$ cat config.mk
export PLATFORM = ihp-sg13g2
export DESIGN_NAME = counter_sched
export DESIGN_NICKNAME = d
export VERILOG_FILES = /design/src/rtl/counter_sched_pkg.sv /design/src/rtl/counter_sched_rr_arb2.sv /design/src/rtl/counter_sched.sv
export SDC_FILE = /design/constraint.sdc
export NUM_CORES = 1
export LEC_CHECK = 0
export ABC_AREA = 1
export BUFFER_PORTS_ARGS = -buffer_cell sg13g2_buf_4
export CORE_ASPECT_RATIO = 0.9
export CORE_MARGIN = 25
export CORE_UTILIZATION = 25
export DETAILED_ROUTE_END_ITERATION = 12
export GPL_TIMING_DRIVEN = 0
export SLEW_MARGIN = 20
export SYNTH_ARGS = -nofsm -noshare
export SYNTH_HDL_FRONTEND = slang
export SYNTH_SLANG_ARGS = --single-unit
$ cat constraint.sdc
create_clock -name i_clk -period 0.9 [get_ports i_clk]
set_input_delay 0.045 -clock i_clk [delete_from_list [all_inputs] [get_ports i_clk]]
set_output_delay 0.045 -clock i_clk [all_outputs]
set_load 0.03 [all_outputs]
$ cat src/rtl/counter_sched_pkg.sv
// Shared types and constants for the counter scheduler and its arbiter.
// The bound check in counter_sched is enabled by defining COUNTER_SCHED_BOUND_CHECK_EN.
package counter_sched_pkg;

    localparam int LEN_W   = 4;
    localparam int CNT_W   = 10;
    localparam int EXT_W   = 11;
    localparam int STEP_UP = 5;
    localparam int STEP_DN = 9;
    localparam int CNT_MAX = 235;
    localparam int CNT_MIN = -230;

    typedef enum logic [1:0] {
        ST_IDLE  = 2'd0,
        ST_GRANT = 2'd1,
        ST_RUN   = 2'd2,
        ST_DONE  = 2'd3
    } state_t;

    typedef enum logic {
        OWN_DN = 1'b0,
        OWN_UP = 1'b1
    } owner_t;

    // True when the next step in the given direction would leave the counter range.
    function automatic logic bound_hit(input logic signed [CNT_W-1:0] cnt, input logic up);
        logic signed [EXT_W-1:0] x;
        x = EXT_W'(cnt);
        if (up)
            return (x + EXT_W'(STEP_UP)) > EXT_W'(CNT_MAX);
        else
            return (x - EXT_W'(STEP_DN)) < EXT_W'(CNT_MIN);
    endfunction

endpackage

$ cat src/rtl/counter_sched_rr_arb2.sv
// Two-way round-robin arbiter; the last-grant pointer moves only when a grant is accepted.
// After reset the pointer favours the up requester.
module rr_arb2
    import counter_sched_pkg::*;
(
    input  logic i_clk,
    input  logic i_rst_n,
    input  logic i_req_up,
    input  logic i_req_dn,
    input  logic i_accept,
    output logic o_gnt_up,
    output logic o_gnt_dn
);

    logic r_last_up;

    assign o_gnt_up = i_req_up & (~i_req_dn | ~r_last_up);
    assign o_gnt_dn = i_req_dn & (~i_req_up |  r_last_up);

    always_ff @(posedge i_clk or negedge i_rst_n) begin
        if (!i_rst_n) begin
            r_last_up <= 1'b0;
        end else if (i_accept && (o_gnt_up || o_gnt_dn)) begin
            r_last_up <= o_gnt_up;
        end
    end

endmodule

$ cat src/rtl/counter_sched.sv
// Round-robin burst scheduler in front of the shared up/down step counter.
// Define COUNTER_SCHED_BOUND_CHECK_EN to cut bursts short before the counter leaves its range.
module counter_sched
    import counter_sched_pkg::*;
(
    input  logic                    i_clk,
    input  logic                    i_rst_n,
    input  logic                    i_req_up,
    input  logic [LEN_W-1:0]        i_len_up,
    input  logic                    i_req_dn,
    input  logic [LEN_W-1:0]        i_len_dn,
    input  logic signed [CNT_W-1:0] i_cnt,
    output logic                    o_gnt_up,
    output logic                    o_gnt_dn,
    output logic                    o_cnt_en,
    output logic                    o_mode,
    output logic                    o_busy,
    output logic                    o_done,
    output logic                    o_abort
);

    state_t             r_state;
    owner_t             r_owner;
    logic [LEN_W-1:0]   r_remaining;
    logic               r_gnt_up;
    logic               r_gnt_dn;
    logic               r_mode;
    logic               r_busy;
    logic               r_done;
    logic               r_abort;

    logic               w_arb_up;
    logic               w_arb_dn;
    logic               w_idle;
    logic               w_bound_hit;
    logic [LEN_W-1:0]   w_len_sel;

    assign w_idle    = (r_state == ST_IDLE);
    assign w_len_sel = (r_owner == OWN_UP) ? i_len_up : i_len_dn;

    rr_arb2 u_arb (
        .i_clk    (i_clk),
        .i_rst_n  (i_rst_n),
        .i_req_up (i_req_up),
        .i_req_dn (i_req_dn),
        .i_accept (w_idle),
        .o_gnt_up (w_arb_up),
        .o_gnt_dn (w_arb_dn)
    );

`ifdef COUNTER_SCHED_BOUND_CHECK_EN
    assign w_bound_hit = (r_state == ST_RUN) && bound_hit(i_cnt, r_owner == OWN_UP);
`else
    // Without the bound check the counter value is not needed.
    logic w_cnt_unused;
    assign w_cnt_unused = ^i_cnt;
    assign w_bound_hit  = 1'b0;
`endif

    // Enable is combinational so an out-of-range step is suppressed in the cycle it is seen.
    assign o_cnt_en = (r_state == ST_RUN) && !w_bound_hit;

    always_ff @(posedge i_clk or negedge i_rst_n) begin
        if (!i_rst_n) begin
            r_state     <= ST_IDLE;
            r_owner     <= OWN_UP;
            r_remaining <= '0;
            r_gnt_up    <= 1'b0;
            r_gnt_dn    <= 1'b0;
            r_mode      <= 1'b1;
            r_busy      <= 1'b0;
            r_done      <= 1'b0;
            r_abort     <= 1'b0;
        end else begin
            r_gnt_up <= 1'b0;
            r_gnt_dn <= 1'b0;
            r_done   <= 1'b0;
            r_abort  <= 1'b0;
            case (r_state)
                ST_IDLE: begin
                    if (w_arb_up || w_arb_dn) begin
                        r_gnt_up <= w_arb_up;
                        r_gnt_dn <= w_arb_dn;
                        r_owner  <= w_arb_up ? OWN_UP : OWN_DN;
                        r_mode   <= w_arb_up;
                        r_busy   <= 1'b1;
                        r_state  <= ST_GRANT;
                    end
                end
                ST_GRANT: begin
                    r_remaining <= w_len_sel;
                    if (w_len_sel == '0) begin
                        r_done  <= 1'b1;
                        r_state <= ST_DONE;
                    end else begin
                        r_state <= ST_RUN;
                    end
                end
                ST_RUN: begin
                    if (w_bound_hit) begin
                        r_done  <= 1'b1;
                        r_abort <= 1'b1;
                        r_state <= ST_DONE;
                    end else begin
                        r_remaining <= r_remaining - LEN_W'(1);
                        if (r_remaining == LEN_W'(1)) begin
                            r_done  <= 1'b1;
                            r_state <= ST_DONE;
                        end
                    end
                end
                ST_DONE: begin
                    r_busy  <= 1'b0;
                    r_state <= ST_IDLE;
                end
                default: begin
                    r_busy  <= 1'b0;
                    r_state <= ST_IDLE;
                end
            endcase
        end
    end

    assign o_gnt_up = r_gnt_up;
    assign o_gnt_dn = r_gnt_dn;
    assign o_mode   = r_mode;
    assign o_busy   = r_busy;
    assign o_done   = r_done;
    assign o_abort  = r_abort;

endmodule

---- Word-level counts from Yosys, hierarchy flattened ----
Index checks and enable logic that the tools add are counted.
word-level totals
  bits in registers ....................... 13
  word-level logic and storage cells ...... 48
cells by class
  bitwise gates (word level) .............. 7
  eq/ne operators ......................... 6
  reduce and logical (&&, ||, !) cells .... 9
  add/sub/neg operators ................... 1
  muxes and demuxes ....................... 16
operators by type and width
  operator                                                             number
  1-bit two-way mux                                                    9
  2-bit case mux with 4 select lines                                   1
  4-bit case mux with 2 select lines                                   1
  2-bit AND reduction                                                  3
  2-bit == test (second input constant)                                2
  4-bit by 1-bit == test with 1-bit output (second input constant)     1
  4-bit zero test                                                      1
  2-bit two-way mux                                                    2
  4-bit two-way mux                                                    1
  1-bit case mux with 2 select lines                                   2
  2-bit nonzero test                                                   2
  4-bit by 1-bit subtractor with 4-bit output (second input constant)  1
  1-bit NOT                                                            3
  1-bit AND                                                            2
  2-bit by 1-bit == test with 1-bit output (second input constant)     1
  2-bit zero test                                                      1
  2-bit by 1-bit != test with 1-bit output (second input constant)     1
  2-bit != test (second input constant)                                1
  1-bit OR                                                             2
  1-bit logical AND                                                    1
  1-bit logical OR                                                     1

---- Depth between registers and ports, before layout ----
Gate-level depths: netlist (run 1).
  depth in word-level cells ............... 6
  mapped depth ............................ 6
  gate-level depth less buffers ........... 6

---- Modules after synthesis ----
From an unflattened synthesis (run 1), not the netlist that was laid out.
unflattened totals
  cell total of the unflattened synthesis .. 80
  area, all modules ....................... 1144.8 sq um
modules (own cells, without submodules)
  module         times used  area each (sq um)  seq. area each (sq um)  cells each
  counter_sched  1           1021.5             538.9                   70
  rr_arb2        1           123.4              49.0                    10

---- Least setup slack after synthesis (run 1) ----
OpenSTA, ideal clock, no wires.
  kind .................................... reg2reg
  from .................................... register r_state[1]
  to ...................................... register r_busy, in the netlist o_busy
  setup time .............................. 0.117 ns
  slack ................................... 0.104 ns
  path buffers ............................ 0
  arrival ................................. 0.679 ns
  clock period less this slack ............ 0.796 ns
  required time ........................... 0.783 ns
  stages on the path, launching flop included .. 6
  path through ............................ dfrbpq_1 inv_1 nor2_2 nor2_1 nand2_1 a21o_1
on the way
  longest elaborated chain between the ends .. 3
  elaborated cells between the ends (all ways) .. 6
  classes of those cells .................. eq/ne (2); mux (1); reduce/logical (3)
ends and longest elaborated chain
  item                                                                         RTL line              text
  start: declaration                                                           counter_sched.sv:22   state_t r_state;
  start signal: assignment                                                     counter_sched.sv:65   r_state <= ST_IDLE;
  start signal: assignment                                                     counter_sched.sv:87   r_state <= ST_GRANT;
  start signal: assignment                                                     counter_sched.sv:94   r_state <= ST_DONE;
  2-bit == test / 2-bit zero test (equally long branches)                      counter_sched.sv:79   case (r_state)
  2-bit nonzero test (no source line) / 2-bit != test (equally long branches)  -
  2-bit AND reduction (no source line)                                         -
  end signal: assignment                                                       counter_sched.sv:71   r_busy <= 1'b0;
  end signal: assignment                                                       counter_sched.sv:86   r_busy <= 1'b1;
  end signal: assignment                                                       counter_sched.sv:113  r_busy <= 1'b0;
  end: declaration                                                             counter_sched.sv:28   logic r_busy;
Several ways; a longest one is shown, not always the timed one.
A chain may end at the register's enable or synchronous reset.

---- Worst setup path in the final report (run 1) ----
  from .................................... register r_owner
  to ...................................... register r_state[0]
on the way
  longest elaborated chain between the ends .. 4
ends and longest elaborated chain
  item                                RTL line             text
  start: declaration                  counter_sched.sv:23  owner_t r_owner;
  start signal: assignment            counter_sched.sv:84  r_owner <= w_arb_up ? OWN_UP : OWN_DN;
  4-bit two-way mux                   counter_sched.sv:39  assign w_len_sel = (r_owner == OWN_UP) ? i_len_up : i_len_dn;
  4-bit zero test                     counter_sched.sv:92  if (w_len_sel == '0) begin
  1-bit two-way mux                   counter_sched.sv:92
  2-bit case mux with 4 select lines  counter_sched.sv:79
  end signal: assignment              counter_sched.sv:87
  end signal: assignment              counter_sched.sv:94
  end signal: assignment              counter_sched.sv:96  r_state <= ST_RUN;
Every way passes these cells.

==> results of run 1 <==
==> state kept, by name, indices dropped and copies added (netlist names) <==
| signal | count |
|---|---|
| o_busy | 1 |
| o_done | 1 |
| o_gnt_dn | 1 |
| o_gnt_up | 1 |
| r_owner | 1 |
| r_remaining | 4 |
| r_state | 2 |
| u_arb.r_last_up | 1 |
==> routing by layer <==
metal | vias to the layer above | GRT usage (%)
Metal1 | 306 | -
Metal2 | 239 | 4.323
Metal3 | 4 | 4.754
Metal4 | 0 | 0
Metal5 | - | 0
==> logic make-up after synthesis <==
family	Yosys count	synth area share, %
AOI/OAI and AO/OA	16	13.80
xor gates and xnor gates	1	1.299
buffers and inverters	14	7.305
DFF	12	52.60
other	1	0.6494
and+or+nand+nor	34	24.35
==> power by group through the flow <==
stage | Clock, uW | Sequential, uW | Combinational (uW)
after floorplan | 0 | 1210 | 490
after global placement | 0 | 1170 | 781
after detailed placement | 0 | 1180 | 791
after CTS | 238 | 1170 | 799
after global routing | 260 | 1200 | 918
final | 232 | 1170 | 823
==> critical path, delay by kind of cell (launching register included) <==
kind	cells	cell delay [ns]
and+or+nand+nor	4	0.32
DFF	1	0.21
AOI/OAI and AO/OA	1	0.08
buffers and inverters	1	0.06
==> final cells by class <==
cell class,instances,share of cell area [%]
sequential,12,40.68
multi-input combinational,51,30.66
timing repair buffer,22,19.52
inverter,13,5.131
clock buffer,3,3.004
buffer,1,0.5006
tie,1,0.5006
==> metrics by stage <==
stage               setup slack (ns)  total power (uW)  area, sq um  std cells
finish                        0.1085              2228         1450        103
global route                0.005451              2376         1450        103
CTS                          0.05041              2208         1422        100
detailed placement           0.06290              1974         1379         97
global placement             0.07549              1956         1364         95
floorplan                     0.1035              1697         1118         78
==> worst max path at each step <==
stage                           from         end  slack [ns]
after floorplan           r_state[1]      o_busy        0.10
after global placement    r_state[0]      o_busy        0.08
after detailed placement  r_state[0]  r_state[0]        0.06
after CTS                 r_state[0]      o_busy        0.05
after global routing      r_state[0]  r_state[0]       0.005
final                        r_owner  r_state[0]        0.11
==> layout by cell type (no fill, tap or decap) <==
master	Yosys	routed
inv_2	2	2
a21o_1	2	2
nor2b_1	2	2
nor2_2	2	3
inv_1	11	11
tielo	1	1
nand2b_1	1	1
a21oi_1	7	7
nand2_1	18	18
dfrbpq_1	12	11
a22oi_1	1	1
dfrbpq_2	0	1
xnor2_1	1	1
nor3_1	1	1
buf_4	0	20
nor2_1	4	3
buf_1	1	6
o21ai_1	6	6
nand3_1	6	6
==> timing repair <==
action | 4_1_cts | 5_1_grt
gates resized for setup | 0 | 2
setup buffers | 0 | 3
setup endpoints to repair | 0 | 3
==> metrics, run 1 <==
status complete, no violations; Initial DRT Pass Iterations 4; clock sink total 12; reg2reg start r_owner; initial antenna violation count 0; worst vdd ir 6.126 mV; max-fanout violation count 0; synthesized area per cell 14.33 sq um; Fillers 280; Power Density 1537 mW/mm^2; Cell Int Power 1536 uW; total grt overflow 0; via count 549; CP Capture Type flop; crit path launch type flop; CTS tree done; final setup TNS 0 ns; MaxCap Viol Count 0; clk_skew 0.005603 ns; clock root buffer buf_4; H-tree level count 1; clock share of power 10.4%; full die area 0.01367 sq mm; most frequent cell after synthesis nand2_1; slew margin rel. 90.33%; Tapcells 0; final worst path period need 0.7915 ns; cell area after synthesis 0.001118 sq mm; Initial DRC Count 16; worst r2r dst r_state[0]; clock insertion delay at the later pin of the skew report 0.17 ns; Max Fclk 1.263 GHz; first-pass GRT wire length 3232 um; reg2reg path depth 6; largest net degree at the start of global routing 9; RSZ-0062 raised after global routing no; fraction of layout cells with a size suffix above 1 25.24%; Clock Pin Slew Worst Setup and Hold Paths 0.05 ns; wire per inst 20.96 um; wire length on Metal2 987 um; Sw Share 31.05%; Hold-fix buffers, CTS 0; Nets 127; Post-DP HPWL 1801 um; Synth area leader dfrbpq_1; CP max stage delay 0.21 ns; Endpoint, Worst Hold o_gnt_up; routed wire length 2159 um; Crit path top cell by count nand2_1; gp weighted congestion 0.5475; I/O Buffers 17; Final Slew Violations 0; final core utilization 34.44%; hold path cells 3; top cells by count, synth 18 x nand2_1, 12 x dfrbpq_1, 11 x inv_1; Hold WC Path Type in2reg; r2r setup slk 0.11 ns; Synth Warn # 1; post-synth top area share 52.60%; Main synth FF type dfrbpq_1; std cell rows 16; Fin. Hold Viols 0; routed wl Metal3 1154 um; Initial Util 26.55%; gr usage total 2.294%; CTS Buf Count 3; final period utilization 87.95%; CP Data Arrival Time 0.84 ns; FF/Latch Area 589.7 sq um; CP Max Fanout 7; Cell variety after synth 17; Residual DRC 0; Chip Width 120.5 um; Final setup violation count 0; via density per instance 5.330; Die Span Y 113.4 um; CP max stage cell dfrbpq_2; Cells after Synth 78; vias in the first global route 537; Seq/Total Area, Yosys 52.60%; CP Cell Sequence inv_2 -> nand2_1 -> nand2_1 -> nor2_1 -> nand3_1 -> a21oi_1; Hold Crit Start i_req_up; CTS Buffer Depth 2; Seq pwr share 52.7%; hold slack 0.05656 ns; top post-synthesis cells by area dfrbpq_1 53%, nand2_1 12%, a21oi_1 5.7%; Data required, critical path 0.95 ns; number of synthesized register bits 12; Leak 0.1801 uW; Layout area overhead 29.71%; I/O pin count 29; Metal4 wire len 17 um; Net Count, Synth 100; core region area 0.004209 sq mm; combinational share of power 37.0%; top layer in use Metal4; crit path kind reg2reg; Antenna Cells 0; Final ANT Viol Nets 0; Switching Power 691.9 uW; multi-input logic area 444.5 sq um; Tightest Pin Transition 0.2425 ns
No activity file was read; power rests on OpenSTA's default activity.
==> run 2, diff against run 1 <==
--- a/config.mk
+++ b/config.mk
@@ -8,7 +8,6 @@
 export ABC_AREA = 1
 export BUFFER_PORTS_ARGS = -buffer_cell sg13g2_buf_4
 export CORE_ASPECT_RATIO = 0.9
-export CORE_MARGIN = 25
 export CORE_UTILIZATION = 25
 export DETAILED_ROUTE_END_ITERATION = 12
 export GPL_TIMING_DRIVEN = 0
==> metrics, run 2 (synthesis results as in run 1) <==
Nets 124 (-2.4%); crit-path leading delay family simple AND/OR/NAND/NOR gates; Worst Setup EP o_busy; Antenna Cells 0 (unchanged); CP Capture Type flop; full die area 0.01038 sq mm (-24%); CP Cell Sequence nor2_2 -> nor2_1 -> nand2_1 -> a21o_1; via count 540 (-1.6%); worst r2r dst o_busy; CP max stage cell dfrbpq_1; largest net degree at the start of global routing 9 (unchanged); clock insertion delay at the later pin of the skew report 0.17 ns (about the same); post-route cell area 0.001424 sq mm (-1.8%); reg2reg start r_state[0]; commonest cells after routing, fill and taps aside 20 x buf_4, 18 x nand2_1, 11 x inv_1, 11 x dfrbpq_1, 7 x a21oi_1; status complete, no violations; CP Max Fanout 7 (unchanged); vias in the first global route 595 (+11%); CTS Buffer Depth 2 (unchanged); clk_skew 0.001597 ns (-0.004007 ns); std cell rows 16 (unchanged); Max Fclk 1.196 GHz (-5.4%); Layout area overhead 27.43%; routed wire length 2079 um (-3.7%); RSZ-0062 raised after global routing yes; Final ANT Viol Nets 0 (unchanged); commonest non-fill, non-tap cell in the layout buf_4; CP Data Arrival Time 0.90 ns (+0.06 ns); wire per inst 20.79 um (-0.82%); clock root buffer buf_4; total grt overflow 0 (unchanged); gp weighted congestion 0.5367 (-2.0%); Chip Width 105.5 um (-12%); number of flip-flops in the largest register 4 (unchanged); Regs by FF count r_remaining (4), r_state (2); hold path cells 3 (unchanged); fraction of layout cells with a size suffix above 1 25.00% (-0.24 points); Initial DRC Count 36 (+20); reg2reg path depth 4 (-2); Final Slew Violations 0 (unchanged); Final setup violation count 0 (unchanged); MaxCap Viol Count 0 (unchanged); Residual DRC 0 (unchanged); Clock Pin Slew Worst Setup and Hold Paths 0.04 ns (about the same); final worst path period need 0.8364 ns (+0.04489 ns); Setup crit start r_state[0]; Hold-fix buffers, CTS 0 (unchanged); Biggest register r_remaining; initial antenna violation count 0 (unchanged); worst vdd ir 8.140 mV (+33%); Post-DP HPWL 1767 um (-1.9%); crit path kind reg2reg; Tapcells 0 (unchanged); CTS Buf Count 3 (unchanged); gr usage total 2.996% (+0.70 points); H-tree level count 1 (unchanged); Power Density 1538 mW/mm^2 (about the same); Hold WC Path Type in2reg; I/O pin count 29 (unchanged); core region area 0.004238 sq mm (+0.69%); Fin. Hold Viols 0 (unchanged); I/O Buffers 17 (unchanged); via density per instance 5.400 (+1.3%); final period utilization 92.94% (+5.0 points); clock sink total 12 (unchanged); first-pass GRT wire length 3348 um (+3.6%); Leak 0.1812 uW (+0.65%); Tightest Pin Transition 0.2391 ns (-0.003480 ns); CTS tree done; critical path depth in cells 4 (-2); FF/Latch Area 589.7 sq um (unchanged); final setup margin 0.06357 ns (-0.04489 ns); Fillers 287 (+2.5%); slew margin rel. 90.47% (+0.14 points); r2r setup slk 0.06 ns (-0.04 ns); max-fanout violation count 0 (unchanged); Die Span Y 98.43 um (-13%); CP max stage delay 0.23 ns (+0.02 ns); post-place setup slack 0.06714 ns (+0.004235 ns); Hold Crit Start i_req_up; Resize count post-CTS 0 (unchanged); Data required, critical path 0.96 ns (about the same); crit path launch type flop; WP buf/inv 0 (-1); multi-input logic area 440.9 sq um (-0.82%); Initial DRT Pass Iterations 4 (unchanged); postcts setup bufs 0 (unchanged); Area after DPL 0.001379 sq mm (unchanged); Initial Util 26.37% (-0.18 points)
[run 2: cell count changes in the layout (fill, tap and decap cells not counted)]
| cell | change |
|---|---|
| nor2_1 | +1 |
| nor2_2 | -1 |
| buf_1 | -3 |
[run 2: worst min-delay path by stage]
stage / slack, ns / to
global route: 0.07 / o_gnt_dn
global placement: 0.23 / o_gnt_dn
CTS: 0.06 / o_gnt_up
floorplan: 0.14 / o_busy
finish: 0.05 / o_gnt_up
detailed placement: 0.24 / o_gnt_up
[run 2: stage by stage]
stage	power [uW]	setup TNS [ns]	hold WS (ns)	utilization (%)	instances
floorplan	1697	0	0.1420	-	78
global placement	1956	0	0.2314	32.19	95
detailed placement	1982	0	0.2382	32.53	97
CTS	2209	0	0.05572	33.56	100
global route	2349	-0.02597	0.06585	33.60	100
finish	2191	0	0.05431	33.60	100
[run 2: final cells by class]
class | instances | share of cell area, %
flip-flops and latches | 12 | 41.40
multi-input cells | 51 | 30.96
repair buffers | 19 | 18.34
inverters | 13 | 5.223
clock buffers | 3 | 3.057
plain buffers | 1 | 0.5096
tie cells | 1 | 0.5096
[run 2: per-layer routing]
metal / wire length (um) / track usage, % / up-vias
Metal3: 924 / 5.076 / 8
Metal1: - / - / 300
Metal5: 0 / 0 / -
Metal2: 1131 / 7.156 / 232
Metal4: 23 / 0 / 0
[run 2: worst register-to-register path: stages, from the launching register on]
cell and delay (ns):
dfrbpq_1 0.23, nor2_2 0.10, nor2_1 0.20, nand2_1 0.09, a21o_1 0.11
[run 2: power by group]
group / internal [uW] / switching (uW)
Combinational: 326 / 465
Clock: 123 / 107
Sequential: 1060 / 105
==> run 3, diff against run 2 <==
==> constraint.sdc (replaced) <==
create_clock -name i_clk -period 1 [get_ports i_clk]
set_input_delay 0.05 -clock i_clk [delete_from_list [all_inputs] [get_ports i_clk]]
set_output_delay 0.05 -clock i_clk [all_outputs]
set_load 0.03 [all_outputs]
==> metrics, run 3 (synthesis results as in run 1) <==
clock insertion delay at the later pin of the skew report 0.17 ns (about the same); Data required, critical path 1.06 ns (+0.10 ns); Max Fclk 1.194 GHz (-0.14%); CP Cell Sequence nor2_2 -> nor2_1 -> nand2_1 -> a21o_1; via count 547 (+1.3%); final setup margin 0.1624 ns (+0.09886 ns); Initial Util 26.37% (unchanged); Chip Width 105.5 um (unchanged); postcts setup bufs 0 (unchanged); total grt overflow 0 (unchanged); Hold WC Path Type in2reg; crit path launch type flop; clock sink total 12 (unchanged); Regs by FF count r_remaining (4), r_state (2); Final Slew Violations 0 (unchanged); std cell rows 16 (unchanged); CP max stage delay 0.23 ns (about the same); H-tree level count 1 (unchanged); Die Span Y 98.43 um (unchanged); I/O pin count 29 (unchanged); crit path kind reg2reg; Fillers 288 (+0.35%); post-place setup slack 0.1671 ns (+0.1000 ns); via density per instance 5.470 (+1.3%); commonest non-fill, non-tap cell in the layout buf_4; status complete, no violations; CP Max Fanout 7 (unchanged); final worst path period need 0.8376 ns (+0.001140 ns); CTS Buffer Depth 2 (unchanged); fraction of layout cells with a size suffix above 1 24.00% (-1.0 points); Hold-fix buffers, CTS 0 (unchanged); CP Data Arrival Time 0.90 ns (about the same); worst vdd ir 7.324 mV (-10%); gp weighted congestion 0.5367 (unchanged); largest net degree at the start of global routing 9 (unchanged); Final setup violation count 0 (unchanged); gr usage total 2.996% (unchanged); slew margin rel. 90.55% (about the same); Clock Pin Slew Worst Setup and Hold Paths 0.04 ns (about the same); Layout area overhead 27.27%; wire per inst 20.73 um (-0.29%); routed wire length 2073 um (-0.29%); max-fanout violation count 0 (unchanged); CP Capture Type flop; commonest cells after routing, fill and taps aside 20 x buf_4, 18 x nand2_1, 12 x dfrbpq_1; final period utilization 83.76% (-9.2 points); CP max stage cell dfrbpq_1; crit-path leading delay family simple AND/OR/NAND/NOR gates; core region area 0.004238 sq mm (unchanged); post-route cell area 0.001422 sq mm (-0.13%); clk_skew 0.001602 ns (+0.000004920 ns); I/O Buffers 17 (unchanged); clock root buffer buf_4; Initial DRT Pass Iterations 4 (unchanged); Leak 0.1812 uW (about the same); hold slack 0.05907 ns (+0.004763 ns); RSZ-0062 raised after global routing no; MaxCap Viol Count 0 (unchanged); Power Density 1385 mW/mm^2 (-10%); Nets 124 (unchanged); Resize count post-CTS 0 (unchanged); Antenna Cells 0 (unchanged); vias in the first global route 595 (unchanged); Final ANT Viol Nets 0 (unchanged); Tightest Pin Transition 0.2370 ns (-0.002043 ns); full die area 0.01038 sq mm (unchanged); initial antenna violation count 0 (unchanged); Tapcells 0 (unchanged); CTS tree done; CTS Buf Count 3 (unchanged); first-pass GRT wire length 3348 um (unchanged); Fin. Hold Viols 0 (unchanged); Residual DRC 0 (unchanged); Area after DPL 0.001379 sq mm (unchanged); final setup TNS 0 ns (unchanged); number of flip-flops in the largest register 4 (unchanged); Biggest register r_remaining; Initial DRC Count 41 (+14%); WP buf/inv 0 (unchanged); Post-DP HPWL 1767 um (unchanged)
## run 3: layout make-up
type	instances	area (sq um)	share of cell area, %
multi-input cells	51	440.9	30.99
clock buffers	3	43.55	3.061
inverters	13	74.39	5.230
tie cells	1	7.258	0.5102
repair buffers	19	261.3	18.37
plain buffers	1	7.258	0.5102
flip-flops and latches	12	587.9	41.33
## run 3: routing by layer
metal	routed length [um]	global-route usage, %	vias to the layer above
Metal1	-	-	300
Metal4	37	0	0
Metal5	0	0	-
Metal2	1106	7.156	237
Metal3	929	5.076	10
## run 3: path summary, 6_finish.rpt
| path | from | to | slack (ns) | depth (start not counted) |
|---|---|---|---|---|
| setup / recovery | r_state[0] | o_busy | 0.16 | 4 |
| hold / removal | i_req_up | o_gnt_up | 0.06 | 3 |
| setup reg to reg | r_state[0] | o_busy | 0.16 | 4 |
| hold reg to reg | r_remaining[1] | r_remaining[1] | 0.30 | 1 |
| max in group asynchronous | i_rst_n | o_done | 0.66 | 2 |
| min in group asynchronous | i_rst_n | o_gnt_dn | 0.20 | 2 |
## run 3: worst reg2reg max path: cells and delay by family, from the launching register on
kind            cells  stage delay, ns
compound gates      1            0.11
flops               1            0.23
simple gates        3            0.38
## run 3: through the flow
step / total power [uW] / utilization [%] / std cells
3_3_place_gp: 1760 / 32.19 / 95
2_1_floorplan: 1527 / - / 78
5_1_grt: 2109 / 33.56 / 100
6_report: 1970 / 33.56 / 100
3_5_place_dp: 1784 / 32.53 / 97
4_1_cts: 1988 / 33.56 / 100
## run 3: power by group
part | total (uW) | internal [uW] | switching, uW
clock | 208 | 110 | 97.1
combinational | 712 | 293 | 419
sequential | 1050 | 955 | 94.8
total | 1970 | 1360 | 611
